--- src/rtl/host_interface_burst_if.sv ---
// host_interface_burst_if
//   Bundles the host-side (GPIF pad buffer) and device-side (register bus)
//   signals of host_interface_burst.
//   modport master : the bridge itself (drives pad data/oe/rdy and di_* bus)
//   modport slave  : the environment (GPIF host + device register file)
//   Signals:
//     ctl, state, hi_data_in           host -> bridge
//     hi_data_out, hi_data_oe, rdy     bridge -> host pad buffer
//     di_ep_addr, di_reg_addr,
//     di_reg_data_in, di_write,
//     di_read, di_reset, timeout_err   bridge -> device
//     di_reg_data_out, rdwr_ready      device -> bridge
interface host_interface_burst_if #(
    parameter int DATA_WIDTH = 16,
    parameter int ADDR_WIDTH = 16
);
    logic [2:0]            ctl;
    logic [3:0]            state;
    logic [DATA_WIDTH-1:0] hi_data_in;
    logic [DATA_WIDTH-1:0] hi_data_out;
    logic                  hi_data_oe;
    logic                  rdy;
    logic [ADDR_WIDTH-1:0] di_ep_addr;
    logic [ADDR_WIDTH-1:0] di_reg_addr;
    logic [DATA_WIDTH-1:0] di_reg_data_in;
    logic [DATA_WIDTH-1:0] di_reg_data_out;
    logic                  di_write;
    logic                  di_read;
    logic                  di_reset;
    logic                  rdwr_ready;
    logic                  timeout_err;

    modport master (
        input  ctl, state, hi_data_in, di_reg_data_out, rdwr_ready,
        output hi_data_out, hi_data_oe, rdy, di_ep_addr, di_reg_addr,
               di_reg_data_in, di_write, di_read, di_reset, timeout_err
    );

    modport slave (
        output ctl, state, hi_data_in, di_reg_data_out, rdwr_ready,
        input  hi_data_out, hi_data_oe, rdy, di_ep_addr, di_reg_addr,
               di_reg_data_in, di_write, di_read, di_reset, timeout_err
    );
endinterface

--- src/rtl/host_interface_burst.sv ---
// host_interface_burst
//   Decodes the firmware op code (state) and the ctl[1] strobe into
//   device register transactions: endpoint/register address set-up,
//   burst writes and reads with optional address auto-increment, a read
//   timeout with sticky error flag, and a device reset pulse.
//   Ports:
//     if_clock : interface clock (single domain)
//     reset    : synchronous, active-high reset
//     bus      : host_interface_burst_if.master (host pad side + device bus)
module host_interface_burst #(
    parameter int          DATA_WIDTH     = 16,
    parameter int          ADDR_WIDTH     = 16,
    parameter bit          AUTO_INC       = 1'b1,
    parameter int unsigned TIMEOUT_CYCLES = 255,
    parameter int unsigned TIMEOUT_VALUE  = 16'hDEAD
) (
    input  logic                   if_clock,
    input  logic                   reset,
    host_interface_burst_if.master bus
);
    localparam logic [3:0] OP_SETEP     = 4'd1;
    localparam logic [3:0] OP_SETREG    = 4'd2;
    localparam logic [3:0] OP_RDDATA    = 4'd4;
    localparam logic [3:0] OP_RESETRVAL = 4'd5;
    localparam logic [3:0] OP_WRDATA    = 4'd7;

    localparam logic [15:0]           TIMER_LAST   = 16'(TIMEOUT_CYCLES - 1);
    localparam logic [DATA_WIDTH-1:0] TIMEOUT_DATA = DATA_WIDTH'(TIMEOUT_VALUE);

    typedef enum logic [1:0] {IDLE, RD_WAIT, RD_HOLD} rd_state_t;

    // Input pipeline
    logic [3:0]            state_q, state_q_d;
    logic [2:0]            ctl_q, ctl_q_d;
    logic [DATA_WIDTH-1:0] data_q, data_q_d;
    logic                  strobe_reg;

    // Architectural state
    rd_state_t             rd_state_reg, rd_state_next;
    logic [15:0]           timer_reg, timer_next;
    logic                  set_done_reg, set_done_next;
    logic [DATA_WIDTH-1:0] hi_data_out_reg, hi_data_out_next;
    logic                  hi_data_oe_reg, hi_data_oe_next;
    logic                  rdy_reg, rdy_next;
    logic [ADDR_WIDTH-1:0] ep_addr_reg, ep_addr_next;
    logic [ADDR_WIDTH-1:0] reg_addr_reg, reg_addr_next;
    logic [DATA_WIDTH-1:0] wr_data_reg, wr_data_next;
    logic                  di_write_reg, di_write_next;
    logic                  di_read_reg, di_read_next;
    logic                  di_reset_reg, di_reset_next;
    logic                  timeout_err_reg, timeout_err_next;

    logic                  op_change;
    logic [ADDR_WIDTH+DATA_WIDTH-1:0] data_ext;
    logic                  unused_bits;

    assign op_change = (state_q != state_q_d);
    // Zero-extend so the address slice is legal for any width combination.
    assign data_ext  = {{ADDR_WIDTH{1'b0}}, data_q_d};
    assign unused_bits = ^{ctl_q[2], ctl_q[0], ctl_q_d[2], ctl_q_d[0],
                           data_ext[ADDR_WIDTH+DATA_WIDTH-1:ADDR_WIDTH]};

    always_ff @(posedge if_clock) begin
        if (reset) begin
            state_q         <= '0;
            state_q_d       <= '0;
            ctl_q           <= '0;
            ctl_q_d         <= '0;
            data_q          <= '0;
            data_q_d        <= '0;
            strobe_reg      <= 1'b0;
            rd_state_reg    <= IDLE;
            timer_reg       <= '0;
            set_done_reg    <= 1'b0;
            hi_data_out_reg <= '0;
            hi_data_oe_reg  <= 1'b0;
            rdy_reg         <= 1'b0;
            ep_addr_reg     <= '0;
            reg_addr_reg    <= '0;
            wr_data_reg     <= '0;
            di_write_reg    <= 1'b0;
            di_read_reg     <= 1'b0;
            di_reset_reg    <= 1'b0;
            timeout_err_reg <= 1'b0;
        end else begin
            state_q         <= bus.state;
            state_q_d       <= state_q;
            ctl_q           <= bus.ctl;
            ctl_q_d         <= ctl_q;
            data_q          <= bus.hi_data_in;
            data_q_d        <= data_q;
            // Registering the rise aligns the strobe with data_q_d and
            // gives the two-edge strobe-to-pulse latency.
            strobe_reg      <= ctl_q[1] & ~ctl_q_d[1];
            rd_state_reg    <= rd_state_next;
            timer_reg       <= timer_next;
            set_done_reg    <= set_done_next;
            hi_data_out_reg <= hi_data_out_next;
            hi_data_oe_reg  <= hi_data_oe_next;
            rdy_reg         <= rdy_next;
            ep_addr_reg     <= ep_addr_next;
            reg_addr_reg    <= reg_addr_next;
            wr_data_reg     <= wr_data_next;
            di_write_reg    <= di_write_next;
            di_read_reg     <= di_read_next;
            di_reset_reg    <= di_reset_next;
            timeout_err_reg <= timeout_err_next;
        end
    end

    always_comb begin
        rd_state_next    = rd_state_reg;
        timer_next       = timer_reg;
        set_done_next    = set_done_reg;
        hi_data_out_next = hi_data_out_reg;
        hi_data_oe_next  = hi_data_oe_reg;
        rdy_next         = rdy_reg;
        ep_addr_next     = ep_addr_reg;
        reg_addr_next    = reg_addr_reg;
        wr_data_next     = wr_data_reg;
        di_write_next    = 1'b0;
        di_read_next     = 1'b0;
        di_reset_next    = 1'b0;
        timeout_err_next = timeout_err_reg;

        // Post-write increment lands the cycle after the di_write pulse,
        // even if the op is being aborted in that same cycle.
        if (AUTO_INC && di_write_reg) begin
            reg_addr_next = reg_addr_reg + ADDR_WIDTH'(1);
        end

        if (op_change) begin
            rd_state_next   = IDLE;
            hi_data_oe_next = 1'b0;
            rdy_next        = 1'b0;
            set_done_next   = 1'b0;
        end else begin
            if (rd_state_reg == RD_WAIT) begin
                timer_next = timer_reg + 16'd1;
                // Ready takes priority over a coincident timeout.
                if (bus.rdwr_ready) begin
                    hi_data_out_next = bus.di_reg_data_out;
                    rdy_next         = 1'b1;
                    hi_data_oe_next  = 1'b1;
                    rd_state_next    = RD_HOLD;
                    if (AUTO_INC) reg_addr_next = reg_addr_reg + ADDR_WIDTH'(1);
                end else if (timer_reg == TIMER_LAST) begin
                    hi_data_out_next = TIMEOUT_DATA;
                    rdy_next         = 1'b1;
                    hi_data_oe_next  = 1'b1;
                    timeout_err_next = 1'b1;
                    rd_state_next    = RD_HOLD;
                    if (AUTO_INC) reg_addr_next = reg_addr_reg + ADDR_WIDTH'(1);
                end
            end

            if (strobe_reg) begin
                case (state_q_d)
                    OP_SETEP: begin
                        if (!set_done_reg) begin
                            ep_addr_next  = data_ext[ADDR_WIDTH-1:0];
                            set_done_next = 1'b1;
                        end
                    end
                    OP_SETREG: begin
                        if (!set_done_reg) begin
                            reg_addr_next = data_ext[ADDR_WIDTH-1:0];
                            set_done_next = 1'b1;
                        end
                    end
                    OP_WRDATA: begin
                        wr_data_next  = data_q_d;
                        di_write_next = 1'b1;
                    end
                    OP_RESETRVAL: begin
                        di_reset_next    = 1'b1;
                        timeout_err_next = 1'b0;
                    end
                    OP_RDDATA: begin
                        if (rd_state_reg != RD_WAIT) begin
                            di_read_next    = 1'b1;
                            rdy_next        = 1'b0;
                            hi_data_oe_next = 1'b0;
                            timer_next      = '0;
                            rd_state_next   = RD_WAIT;
                        end
                    end
                    default: ;
                endcase
            end
        end
    end

    assign bus.hi_data_out    = hi_data_out_reg;
    assign bus.hi_data_oe     = hi_data_oe_reg;
    assign bus.rdy            = rdy_reg;
    assign bus.di_ep_addr     = ep_addr_reg;
    assign bus.di_reg_addr    = reg_addr_reg;
    assign bus.di_reg_data_in = wr_data_reg;
    assign bus.di_write       = di_write_reg;
    assign bus.di_read        = di_read_reg;
    assign bus.di_reset       = di_reset_reg;
    assign bus.timeout_err    = timeout_err_reg;
endmodule
--- src/flat_wrapper.sv ---
// flat-port wrapper written by rule: the top's interface ports become plain ports
module host_interface_burst_flat 
#(
    parameter int          DATA_WIDTH     = 16,
    parameter int          ADDR_WIDTH     = 16,
    parameter bit          AUTO_INC       = 1'b1,
    parameter int unsigned TIMEOUT_CYCLES = 255,
    parameter int unsigned TIMEOUT_VALUE  = 16'hDEAD
)
  (if_clock, reset, bus_ctl, bus_state, bus_hi_data_in, bus_di_reg_data_out, bus_rdwr_ready, bus_hi_data_out, bus_hi_data_oe, bus_rdy, bus_di_ep_addr, bus_di_reg_addr, bus_di_reg_data_in, bus_di_write, bus_di_read, bus_di_reset, bus_timeout_err);
  host_interface_burst_if #(.DATA_WIDTH(DATA_WIDTH), .ADDR_WIDTH(ADDR_WIDTH)) bus_i ();
  input  logic if_clock;
  input  logic reset;
  input wire logic [$bits(bus_i.ctl)-1:0] bus_ctl;
  input wire logic [$bits(bus_i.state)-1:0] bus_state;
  input wire logic [$bits(bus_i.hi_data_in)-1:0] bus_hi_data_in;
  input wire logic [$bits(bus_i.di_reg_data_out)-1:0] bus_di_reg_data_out;
  input wire logic [$bits(bus_i.rdwr_ready)-1:0] bus_rdwr_ready;
  output wire logic [$bits(bus_i.hi_data_out)-1:0] bus_hi_data_out;
  output wire logic [$bits(bus_i.hi_data_oe)-1:0] bus_hi_data_oe;
  output wire logic [$bits(bus_i.rdy)-1:0] bus_rdy;
  output wire logic [$bits(bus_i.di_ep_addr)-1:0] bus_di_ep_addr;
  output wire logic [$bits(bus_i.di_reg_addr)-1:0] bus_di_reg_addr;
  output wire logic [$bits(bus_i.di_reg_data_in)-1:0] bus_di_reg_data_in;
  output wire logic [$bits(bus_i.di_write)-1:0] bus_di_write;
  output wire logic [$bits(bus_i.di_read)-1:0] bus_di_read;
  output wire logic [$bits(bus_i.di_reset)-1:0] bus_di_reset;
  output wire logic [$bits(bus_i.timeout_err)-1:0] bus_timeout_err;
  assign bus_i.ctl = bus_ctl;
  assign bus_i.state = bus_state;
  assign bus_i.hi_data_in = bus_hi_data_in;
  assign bus_i.di_reg_data_out = bus_di_reg_data_out;
  assign bus_i.rdwr_ready = bus_rdwr_ready;
  assign bus_hi_data_out = bus_i.hi_data_out;
  assign bus_hi_data_oe = bus_i.hi_data_oe;
  assign bus_rdy = bus_i.rdy;
  assign bus_di_ep_addr = bus_i.di_ep_addr;
  assign bus_di_reg_addr = bus_i.di_reg_addr;
  assign bus_di_reg_data_in = bus_i.di_reg_data_in;
  assign bus_di_write = bus_i.di_write;
  assign bus_di_read = bus_i.di_read;
  assign bus_di_reset = bus_i.di_reset;
  assign bus_timeout_err = bus_i.timeout_err;
  host_interface_burst #(.DATA_WIDTH(DATA_WIDTH), .ADDR_WIDTH(ADDR_WIDTH), .AUTO_INC(AUTO_INC), .TIMEOUT_CYCLES(TIMEOUT_CYCLES), .TIMEOUT_VALUE(TIMEOUT_VALUE)) u_core (.if_clock(if_clock), .reset(reset), .bus(bus_i));
endmodule
--- config.mk ---
export PLATFORM = ihp-sg13g2
export DESIGN_NAME = host_interface_burst_flat
export DESIGN_NICKNAME = d
export VERILOG_FILES = /design/src/rtl/host_interface_burst_if.sv /design/src/rtl/host_interface_burst.sv /design/src/flat_wrapper.sv
export SDC_FILE = /design/constraint.sdc
export NUM_CORES = 1
export LEC_CHECK = 0
export ABC_AREA = 1
export BUFFER_PORTS_ARGS = -buffer_cell sg13g2_buf_2
export CAP_MARGIN = 30
export CELL_PAD_IN_SITES_DETAIL_PLACEMENT = 1
export CELL_PAD_IN_SITES_GLOBAL_PLACEMENT = 1
export CORE_MARGIN = 35
export CORE_UTILIZATION = 25
export DETAILED_ROUTE_END_ITERATION = 12
export PLACE_DENSITY = 0.6
export SYNTH_ARGS = -nofsm -noshare
export SYNTH_HDL_FRONTEND = slang
export SYNTH_SLANG_ARGS = --single-unit
--- constraint.sdc ---
create_clock -name if_clock -period 1.5 [get_ports if_clock]
set_input_delay 0.3 -clock if_clock [delete_from_list [all_inputs] [get_ports if_clock]]
set_output_delay 0.3 -clock if_clock [all_outputs]
set_load 0.02 [all_outputs]
# Word level (Yosys, flattened, before mapping)

Index checks and enable logic that the tools add are counted.
Widths: inputs -> output; s select.

Order comparisons: 0
Muxes and demuxes: 40
Bitwise logic cells: 6
Shift operators: 0
Add/subtract/negate cells: 2
Reduce and logical (&&, ||, !) cells: 9
Div/mod/pow operators: 0
Equality and inequality tests: 9
$mul: 0

Operators by type and width:

| cell                  | count |
|---|---|
| $mux 16               | 14 |
| $add 16x1->16 const B | 2 |
| $mux 1                | 20 |
| $eq 16x8->1 const B   | 1 |
| $eq 4x3->1 const B    | 3 |
| $mux 2                | 6 |
| $reduce_and 3->1      | 2 |
| $not 1->1             | 5 |
| $eq 4x1->1 const B    | 1 |
| $eq 4x2->1 const B    | 1 |
| $ne 4x4->1            | 1 |
| $reduce_and 4->1      | 1 |
| $reduce_or 2->1       | 2 |
| $reduce_or 4->1       | 1 |
| $reduce_or 3->1       | 1 |
| $eq 2x1->1 const B    | 1 |
| $ne 2x1->1 const B    | 1 |
| $reduce_and 2->1      | 1 |
| $reduce_bool 2->1     | 1 |
| $and 1x1->1           | 1 |

Memories: 0
Output and inout bits: 70
Bits in registers: 134
Bits in latches: 0
ROM bits: 0
Logic and storage cells: 86
Bits in writable memories: 0

# Depth between registers and ports, before layout

Gate-level depths: netlist (run 1).

Depth in word-level cells: 9
Mapped depth: 15
Depth with buffers taken out: 15

# Least setup slack after synthesis (run 1)

OpenSTA, ideal clock, no wires.

Path kind: register to register
Start point: reg u_core.reg_addr_reg[0] (netlist: u_core.bus.di_reg_addr[0])
End point: reg u_core.reg_addr_reg[15] (netlist: u_core.bus.di_reg_addr[15])
Library setup time: 0.118 ns
Cell stages (with the launch flop): 14
Arrival time: 1.523 ns
Path slack: -0.140 ns
Cells stage by stage: dfrbpq_1 > nand2_2 > nor3_2 > nand4_1 > nor3_2 > nand4_1 > nor3_2 > nand2_1 > nand2_1 > nand3_1 > nand2_2 > nor2_1 > nor2b_1 > nor2_2

Word-level cells in the longest chain between the ends: 9

RTL lines:

| what                   | line                                                                                  | source |
|---|---|---|
| start, declared        | host_interface_burst.sv:46                                                            | `logic [ADDR_WIDTH-1:0] reg_addr_reg, reg_addr_next;` |
| start signal, assigned | host_interface_burst.sv:102                                                           | `reg_addr_reg <= reg_addr_next;` |
| $add 16x1->16 (*)      | host_interface_burst.sv:129, host_interface_burst.sv:146, host_interface_burst.sv:153 |  |
| $mux 16                | host_interface_burst.sv:128                                                           | `if (AUTO_INC && di_write_reg) begin` |
| $mux 16                | host_interface_burst.sv:147                                                           | `end else if (timer_reg == TIMER_LAST) begin` |
| $mux 16                | host_interface_burst.sv:141                                                           | `if (bus.rdwr_ready) begin` |
| $mux 16                | host_interface_burst.sv:138                                                           | `if (rd_state_reg == RD_WAIT) begin` |
| $mux 16                | host_interface_burst.sv:166                                                           | `if (!set_done_reg) begin` |
| $mux 16                | host_interface_burst.sv:158                                                           | `case (state_q_d)` |
| $mux 16                | host_interface_burst.sv:157                                                           | `if (strobe_reg) begin` |
| $mux 16 (*)            | host_interface_burst.sv:132                                                           | `if (op_change) begin` |

Every way passes the cells marked *; elsewhere a longest branch is shown, timed or not.
A chain may end at the register's enable or synchronous reset.

# Final worst setup path (run 1)

Start point: reg u_core.reg_addr_reg[3] (netlist: u_core.bus.di_reg_addr[3])
End point: reg u_core.reg_addr_reg[14] (netlist: u_core.bus.di_reg_addr[14])

The elaborated chain is that of the path after synthesis.

==> results.toml, run 1 <==
[run_status]
outcome = "finished, violations left"
violations = "fanout limit, setup timing"

[routing]
vias = 5034
drtIter0Drc = 175
detail-route-antenna-nets = 0
wl_per_cell_um = 26.0
vias_per_cell = 4.93
route.detailed.drc = 0
first_pass_iters = 4
drt-total-wl_um = 26600

[yosys]
synth_seq_cells = 132
syn_inst = 624
synth_flop_cell = "dfrbpq_1"
synth_top_area_cell = "dfrbpq_1"
synth_top_area_share_pct = 61.0
syn_area_mm2 = 0.0106
ys_warn_count = 1
ys_seq_area_share_pct = 61.0
ys_types = 28
netlist_top_cells_area = "dfrbpq_1 (61%), o21ai_1 (5.5%), a21oi_1 (5.4%)"
postSynthAreaPerCell_um2 = 17.0

[setup_path]
reg2reg_depth = 14
cp_data_required_time_ps = 1740
path_depth = 14
crit_type = "reg -> reg"
cp_cell_sequence = "inv_2, nor3_2, nand4_1, buf_2, nor3_2, nand4_1, buf_2, nor3_2, buf_2, xnor2_1, a21oi_2, nor2_2, nor2_2, nor2_2"
crit_start = "u_core.bus.di_reg_addr[3]$_SDFF_PP0_"
crit_family = "simple AND/OR/NAND/NOR gates"
critPathSlowestCell = "dfrbpq_2"
cp.arrival_ps = 1850
timing.rr.start = "u_core.bus.di_reg_addr[3]$_SDFF_PP0_"
worstSetupEndpointType = "flip-flop"
cp_slowest_stage_delay_ps = 190
regToRegSetupSlack_ps = -110
crit_fanout = 4
path_buf_inv = 4
startpoint_type = "flip-flop"
endpoint = "u_core.bus.di_reg_addr[14]$_SDFF_PP0_"
r2r_end = "u_core.bus.di_reg_addr[14]$_SDFF_PP0_"

[cells_and_area]
final_core_util_pct = 36.9
layout_commonest_cell = "tiehi"
fin_cells = 1022
n_antenna_cell = 0
fill_cells = 2941
drive_above_1_share_pct = 25.1
syn_to_final_growth_pct = 43.6
nets = 1060
mostFrequentLayoutCells = "tiehi (132), buf_2 (129), dfrbpq_1 (126)"

[power_and_ir_drop]
swShare_pct = 15.5
p_seq_share_pct = 50.6
p_leak_nw = 1620
power_mw = 9.57
switching_power_mw = 1.48
power_frac_clock_pct = 46.9
peakVddDrop_mv = 7.93
p_int_mw = 8.09
powerDensity_mw_per_mm2 = 629
p_comb_share_pct = 2.5

[place]
hpwl_um = 21100
post-place-cells = 939
io_buffer_count = 109
finalWeightedCongestion = 0.526

[timing]
post-route-min-period_ps = 1610
holdWs_ps = 81.5
fmax_mhz = 621
rsz0062_at_grt = "true"
hold_viol = 0
drv_slew = 0
worst_pin_slew_ps = 204
fin_ws_ps = -110
period_share_pct = 107
drv_fanout = 1
setup_violations = 2
slew_headroom_pct = 91.9
finClkSkew_ps = 18.0
finalSetupTns_ps = -187

[clocking]
cts_inserted_buffers = 49
worstSkewPairLatency_ps = 380
cts_max_level = 5
numClockSinks = 132
clockRootBuffer = "buf_8"
path_clk_slew_ps = 30
cts_tree = "built"
clk_path_buf_depth = 3

[global_route]
grt_pass1_wl_um = 39500
grt_pass1_vias = 5556
groute.usage.overall_pct = 4.65
grt_max_degree = 17
overflow = 0
antenna_found_initial = 0

[floorplanning]
tap_cells = 0
fp.dieW_um = 276
dieArea_mm2 = 0.0762
num_rows = 53
io_pins = 112
fp.dieH_um = 276
start_util_pct = 25.7
coreArea_mm2 = 0.0413

[min_path]
hold_path_class = "in -> reg"

[job]
cap_viol_max_count = 0
-- worst reg2reg max path, stage by stage (launching register included) --
cell and delay (ps):
dfrbpq_2 190, inv_2 40, nor3_2 100, nand4_1 100
buf_2 110, nor3_2 80, nand4_1 110, buf_2 120
nor3_2 140, buf_2 120, xnor2_1 120, a21oi_2 100
nor2_2 60, nor2_2 40, nor2_2 50
-- layout make-up --
cell class	instances	area (µm²)	share of cell area, %
tie cells	132	958	6.29
clock buffers	51	1520	9.97
clock inverters	4	21.8	0.143
multi-input cells	380	3660	24.0
flip-flops and latches	132	6480	42.5
repair buffers	241	2110	13.9
inverters	82	481	3.16
-- timing repair --
item / 4_1_cts / 5_1_grt
setup endpoints to repair: 25 / 63
resized for setup: 21 / 55
hold buffers: 0 / 0
setup buffers: 19 / 15
pin swaps: 18 / 33
-- kinds of logic (layout without fill, tap and decap cells) --
family / count (synthesis) / in the layout / share of synthesized area [%]
AOI/OAI and AO/OA: 147 / 147 / 13.3
xor gates and xnor gates: 12 / 12 / 1.64
buffers and inverters: 111 / 378 / 6.26
DFF: 132 / 132 / 61.0
other: 1 / 132 / 0.0684
and+or+nand+nor: 221 / 221 / 17.7
-- worst min-delay path by stage --
stage / start / end / depth (start not counted)
finish: bus_hi_data_in[6] / u_core.data_q[6]$_SDFF_PP0_ / 2
global route: bus_hi_data_in[8] / u_core.data_q[8]$_SDFF_PP0_ / 2
global placement: u_core.ctl_q_d[1]$_SDFF_PP0_ / u_core.strobe_reg$_SDFF_PP0_ / 1
detailed placement: u_core.ctl_q_d[1]$_SDFF_PP0_ / u_core.strobe_reg$_SDFF_PP0_ / 1
CTS: bus_hi_data_in[6] / u_core.data_q[6]$_SDFF_PP0_ / 2
floorplan: u_core.ctl_q_d[1]$_SDFF_PP0_ / u_core.strobe_reg$_SDFF_PP0_ / 1
-- Yosys cell counts (all sizes together) (7+ instances only) --
| master | number |
|---|---|
| a21oi | 64 |
| a221oi | 11 |
| a22oi | 7 |
| buf | 29 |
| dfrbpq | 132 |
| inv | 82 |
| nand2 | 41 |
| nand3 | 17 |
| nor2 | 70 |
| nor2b | 49 |
| nor3 | 29 |
| o21ai | 64 |
| xnor2 | 9 |
-- through the flow --
stage,cell area [µm²],setup WS (ps)
finish,15200,-110
global route,15200,-305
detailed placement,13200,-146
floorplan,11600,-106
global placement,13200,-78.9
CTS,14900,-113
-- routing by layer --
layer   GRT usage, %  wire length [µm]  vias to the layer above
Metal1             -                 -                     2816
Metal2          11.0             14000                     2200
Metal3          7.91             12500                       18
Metal4             0                64                        0
Metal5             0                 0                        -
-- power groups by stage --
| stage | Clock (mW) | Combinational (mW) | Sequential, mW |
|---|---|---|---|
| floorplan | 0 | 0.139 | 4.88 |
| global placement | 0 | 0.225 | 4.88 |
| detailed placement | 0 | 0.227 | 4.89 |
| CTS | 4.56 | 0.229 | 4.85 |
| global route | 4.74 | 0.272 | 4.85 |
| finish | 4.49 | 0.238 | 4.85 |
Power figures use the tool's default switching activity.
==> inputs of run 2 (changes only) <==
BUFFER_PORTS_ARGS = -buffer_cell sg13g2_buf_1   (was -buffer_cell sg13g2_buf_2)
==> results.toml, run 2 (synthesis gave the netlist of run 1 again) <==
[run_status]
outcome = "finished, violations left"
violations = "fanout limit, setup timing"

[power_and_ir_drop]
power_frac_clock_pct = 47.0
p_leak_nw = 1630
switching_power_mw = 1.49
p_int_mw = 8.09
peakVddDrop_mv = 10.1
p_seq_share_pct = 50.6
p_comb_share_pct = 2.4
powerDensity_mw_per_mm2 = 637
swShare_pct = 15.5

[floorplanning]
io_pins = 112
start_util_pct = 25.7
fp.dieW_um = 276
num_rows = 53
coreArea_mm2 = 0.0413
tap_cells = 0
dieArea_mm2 = 0.0762
fp.dieH_um = 276

[global_route]
grt_pass1_wl_um = 39900
antenna_found_initial = 0
groute.usage.overall_pct = 4.69
grt_pass1_vias = 5568
grt_max_degree = 17
overflow = 0

[timing]
period_share_pct = 104
drv_slew = 0
post-route-min-period_ps = 1570
setup_violations = 3
drv_fanout = 1
worst_pin_slew_ps = 237
fmax_mhz = 639
finClkSkew_ps = 17.6
fin_ws_ps = -65.9
rsz0062_at_grt = "true"
hold_viol = 0
holdWs_ps = 72.0
slew_headroom_pct = 90.6

[setup_path]
startpoint_type = "flip-flop"
path_buf_inv = 4
crit_type = "reg -> reg"
cp_slowest_stage_delay_ps = 190
cp.arrival_ps = 1820
cp_data_required_time_ps = 1760
worstSetupEndpointType = "flip-flop"
cp_cell_sequence = "nand2_2, nor3_2, nand4_1, buf_2, nor3_2, nand4_1, buf_2, buf_1, buf_8, xnor2_1, a221oi_1, o21ai_1, nor2_1"
crit_family = "simple AND/OR/NAND/NOR gates"
critPathSlowestCell = "dfrbpq_2"
crit_fanout = 2

[place]
hpwl_um = 21300
post_dp_cell_area_mm2 = 0.0129
dpl_worst_slack_ps = -105
io_buffer_count = 109
finalWeightedCongestion = 0.526

[clocking]
cts_inserted_buffers = 49
cts_tree = "built"
clockRootBuffer = "buf_8"
cts_max_level = 5
worstSkewPairLatency_ps = 380
clk_path_buf_depth = 3
numClockSinks = 132
path_clk_slew_ps = 20

[cells_and_area]
n_antenna_cell = 0
final_cell_area_mm2 = 0.0151
drive_above_1_share_pct = 15.3
mostFrequentLayoutCells = "buf_1 (204), tiehi (132), dfrbpq_1 (125)"
syn_to_final_growth_pct = 41.9
nets = 1053
final_core_util_pct = 36.5
layout_commonest_cell = "buf_1"

[routing]
wl_metal3_um = 12200
first_pass_iters = 4
vias = 4988
drt-metal2-wl_um = 14400
route.detailed.drc = 0
topRoutingLayerUsed = "Metal4"
drt-total-wl_um = 26900
vias_per_cell = 4.91
detail-route-antenna-nets = 0
metal4_wirelength_um = 223
drtIter0Drc = 178
wl_per_cell_um = 26.4

[job]
cap_viol_max_count = 0

[min_path]
hold_path_class = "in -> reg"
==> run 2: changes by cell type in the layout (fill, tap and decap cells not counted), sizes merged <==
cell,change
buf,-6
==> run 2: final timing paths <==
check / endpoint / slack (ps) / from / depth (start not counted)
worst min-delay path: u_core.data_q[9]$_SDFF_PP0_ / 70 / bus_hi_data_in[9] / 2
worst max-delay path: u_core.bus.di_reg_addr[12]$_SDFF_PP0_ / -70 / u_core.bus.di_reg_addr[1]$_SDFF_PP0_ / 13
worst min register to register: u_core.strobe_reg$_SDFF_PP0_ / 240 / u_core.ctl_q_d[1]$_SDFF_PP0_ / 1
worst max register to register: u_core.bus.di_reg_addr[12]$_SDFF_PP0_ / -70 / u_core.bus.di_reg_addr[1]$_SDFF_PP0_ / 13
==> run 2: what timing repair did <==
action                     CTS  global route
pin swaps                   10            20
resized for setup           11            66
setup buffers               11            17
hold buffers                 0             0
setup endpoints to repair   21            50
==> run 2: power groups by stage <==
stage	clock (mW)	combinational [mW]	sequential, mW
finish	4.50	0.232	4.85
global route	4.78	0.268	4.85
CTS	4.60	0.222	4.85
detailed placement	0	0.220	4.89
global placement	0	0.218	4.89
floorplan	0	0.139	4.88
==> run 2: per-layer routing <==
layer	vias up	global-route usage, %
Metal1	2807	-
Metal2	2147	11.2
Metal3	34	7.91
Metal4	0	0
Metal5	-	0
==> run 2: cell type report <==
type / count / area, µm²
Clock buffer: 52 / 1530
Clock inverter: 4 / 21.8
Fill cell: 2956 / 26200
Inverter: 82 / 486
Multi-Input combinational cell: 380 / 3680
Sequential cell: 132 / 6480
Tie cell: 132 / 958
Timing Repair Buffer: 234 / 1900
==> run 2: worst register-to-register path, delay by kind of cell (launching register included) <==
family | cells | stage delay (ps)
AND/OR/NAND/NOR | 6 | 510
flip-flops | 1 | 190
AO/OA/AOI/OAI | 2 | 230
XOR/XNOR | 1 | 110
buffers and inverters | 4 | 390
==> run 2: through the flow <==
stage | cells | total power [mW] | setup TNS [ps]
after floorplan | 755 | 5.01 | -191
after global placement | 937 | 5.10 | -149
after detailed placement | 937 | 5.11 | -544
after CTS | 1004 | 9.67 | -93.0
after global routing | 1016 | 9.90 | -1400
final | 1016 | 9.58 | -170
==> inputs of run 3 (changes only) <==
SKIP_LAST_GASP = 1   (was default)
==> results.toml, run 3 (synthesis gave the netlist of run 1 again) <==
[global_route]
grt_max_degree = 17
antenna_found_initial = 0
overflow = 0
grt_pass1_wl_um = 39900
groute.usage.overall_pct = 4.69
grt.metal4_usage_pct = 0
busiest_layer = "Metal2"
grt_use_metal2_pct = 11.2
use_metal3_pct = 7.91
grt_pass1_vias = 5568

[run_status]
violations = "fanout limit, setup timing"
outcome = "finished, violations left"

[routing]
detail-route-antenna-nets = 0
first_pass_iters = 4
vias = 5003
route.detailed.drc = 0
drtIter0Drc = 204
wl_per_cell_um = 26.4
drt-total-wl_um = 26800
vias_per_cell = 4.92

[setup_path]
cp_data_required_time_ps = 1760
crit_family = "simple AND/OR/NAND/NOR gates"
r2r_end = "u_core.bus.di_reg_addr[12]$_SDFF_PP0_"
crit_type = "reg -> reg"
startpoint_type = "flip-flop"
cp_cell_sequence = "nand2_2, nor3_2, nand4_1, buf_2, nor3_2, nand4_1, buf_2, buf_1, buf_8, xnor2_1, a221oi_1, o21ai_1, nor2_1"
reg2reg_depth = 13
crit_start = "u_core.bus.di_reg_addr[1]$_SDFF_PP0_"
cp.arrival_ps = 1820
crit_fanout = 2
timing.rr.start = "u_core.bus.di_reg_addr[1]$_SDFF_PP0_"
path_buf_inv = 4
regToRegSetupSlack_ps = -60
path_depth = 13
worstSetupEndpointType = "flip-flop"
endpoint = "u_core.bus.di_reg_addr[12]$_SDFF_PP0_"
cp_slowest_stage_delay_ps = 190
critPathSlowestCell = "dfrbpq_2"

[cells_and_area]
final_core_util_pct = 36.4
fin_cells = 1017
nets = 1054
final_cell_area_mm2 = 0.0150
drive_above_1_share_pct = 14.8
mostFrequentLayoutCells = "buf_1 (205), tiehi (132), dfrbpq_1 (125)"
n_antenna_cell = 0
layout_commonest_cell = "buf_1"
syn_to_final_growth_pct = 41.4
fill_cells = 2961

[floorplanning]
num_rows = 53
io_pins = 112
coreArea_mm2 = 0.0413
dieArea_mm2 = 0.0762
start_util_pct = 25.7
fp.dieH_um = 276
fp.dieW_um = 276
tap_cells = 0

[place]
post_dp_cell_area_mm2 = 0.0129
dpl_worst_slack_ps = -105
post-place-cells = 937
finalWeightedCongestion = 0.526
hpwl_um = 21300
io_buffer_count = 109

[clocking]
cts_inserted_buffers = 49
clk_path_buf_depth = 3
cts_tree = "built"
numClockSinks = 132
cts_max_level = 5
path_clk_slew_ps = 20
hold_buffers = 0
worstSkewPairLatency_ps = 380
clockRootBuffer = "buf_8"

[timing]
slew_headroom_pct = 91.0
rsz0062_at_grt = "true"
drv_slew = 0
post-route-min-period_ps = 1560
fin_ws_ps = -65.0
finClkSkew_ps = 18.0
hold_viol = 0
period_share_pct = 104
worst_pin_slew_ps = 225
fmax_mhz = 639
finalSetupTns_ps = -178
holdWs_ps = 71.4
setup_violations = 3
drv_fanout = 1

[power_and_ir_drop]
power_mw = 9.58
p_leak_nw = 1630
peakVddDrop_mv = 10.2
powerDensity_mw_per_mm2 = 639

[job]
cap_viol_max_count = 0

[min_path]
hold_path_class = "in -> reg"
## run 3: changes by cell type in the layout (fill, tap and decap cells not counted)
cell / change
buf_1: +1
buf_2: +1
buf_4: +1
buf_8: -2
inv_1: -1
inv_2: +1
nor3_1: +5
nor3_2: -5
## run 3: final cells by class
cell class	count	area, µm²	area share, %
flip-flops and latches	132	6480	43.2
multi-input cells	380	3640	24.3
repair buffers	235	1890	12.6
clock buffers	52	1530	10.2
tie cells	132	958	6.39
inverters	82	488	3.25
clock inverters	4	21.8	0.145
## run 3: worst min path at each step
stage / slack, ps / startpoint / cells past startpoint / endpoint
floorplan: 220 / u_core.ctl_q_d[1]$_SDFF_PP0_ / 1 / u_core.strobe_reg$_SDFF_PP0_
global placement: 220 / u_core.ctl_q_d[1]$_SDFF_PP0_ / 1 / u_core.strobe_reg$_SDFF_PP0_
detailed placement: 230 / u_core.ctl_q_d[1]$_SDFF_PP0_ / 1 / u_core.strobe_reg$_SDFF_PP0_
CTS: 40 / bus_hi_data_in[4] / 2 / u_core.data_q[4]$_SDFF_PP0_
global route: 20 / bus_hi_data_in[5] / 2 / u_core.data_q[5]$_SDFF_PP0_
finish: 70 / bus_hi_data_in[9] / 2 / u_core.data_q[9]$_SDFF_PP0_
## run 3: timing repair
item,4_1_cts,5_1_grt
cloned,0,0
pin swaps,9,19
endpoints found under the setup margin,21,50
setup buffers,11,18
resized for setup,10,61
## run 3: worst reg2reg max path, stage by stage (launching register included)
cell	delay (ps)
dfrbpq_2	190
nand2_2	60
nor3_2	90
nand4_1	120
buf_2	110
nor3_2	80
nand4_1	100
buf_2	110
buf_1	90
buf_8	80
xnor2_1	110
a221oi_1	160
o21ai_1	70
nor2_1	60
## run 3: power breakdown
| group | switching, mW | total, mW | internal (mW) |
|---|---|---|---|
| sequential | 0.0215 | 4.85 | 4.83 |
| combinational | 0.151 | 0.230 | 0.0790 |
| clock | 1.31 | 4.50 | 3.19 |
| total | 1.49 | 9.58 | 8.09 |
## run 3: layer usage
metal   share of wire, %  routed length [µm]  vias to the layer above
Metal5                 0                   0                        -
Metal4              0.39                 105                        0
Metal1                 -                   -                     2812
Metal2                54               14400                     2162
Metal3                46               12300                       29
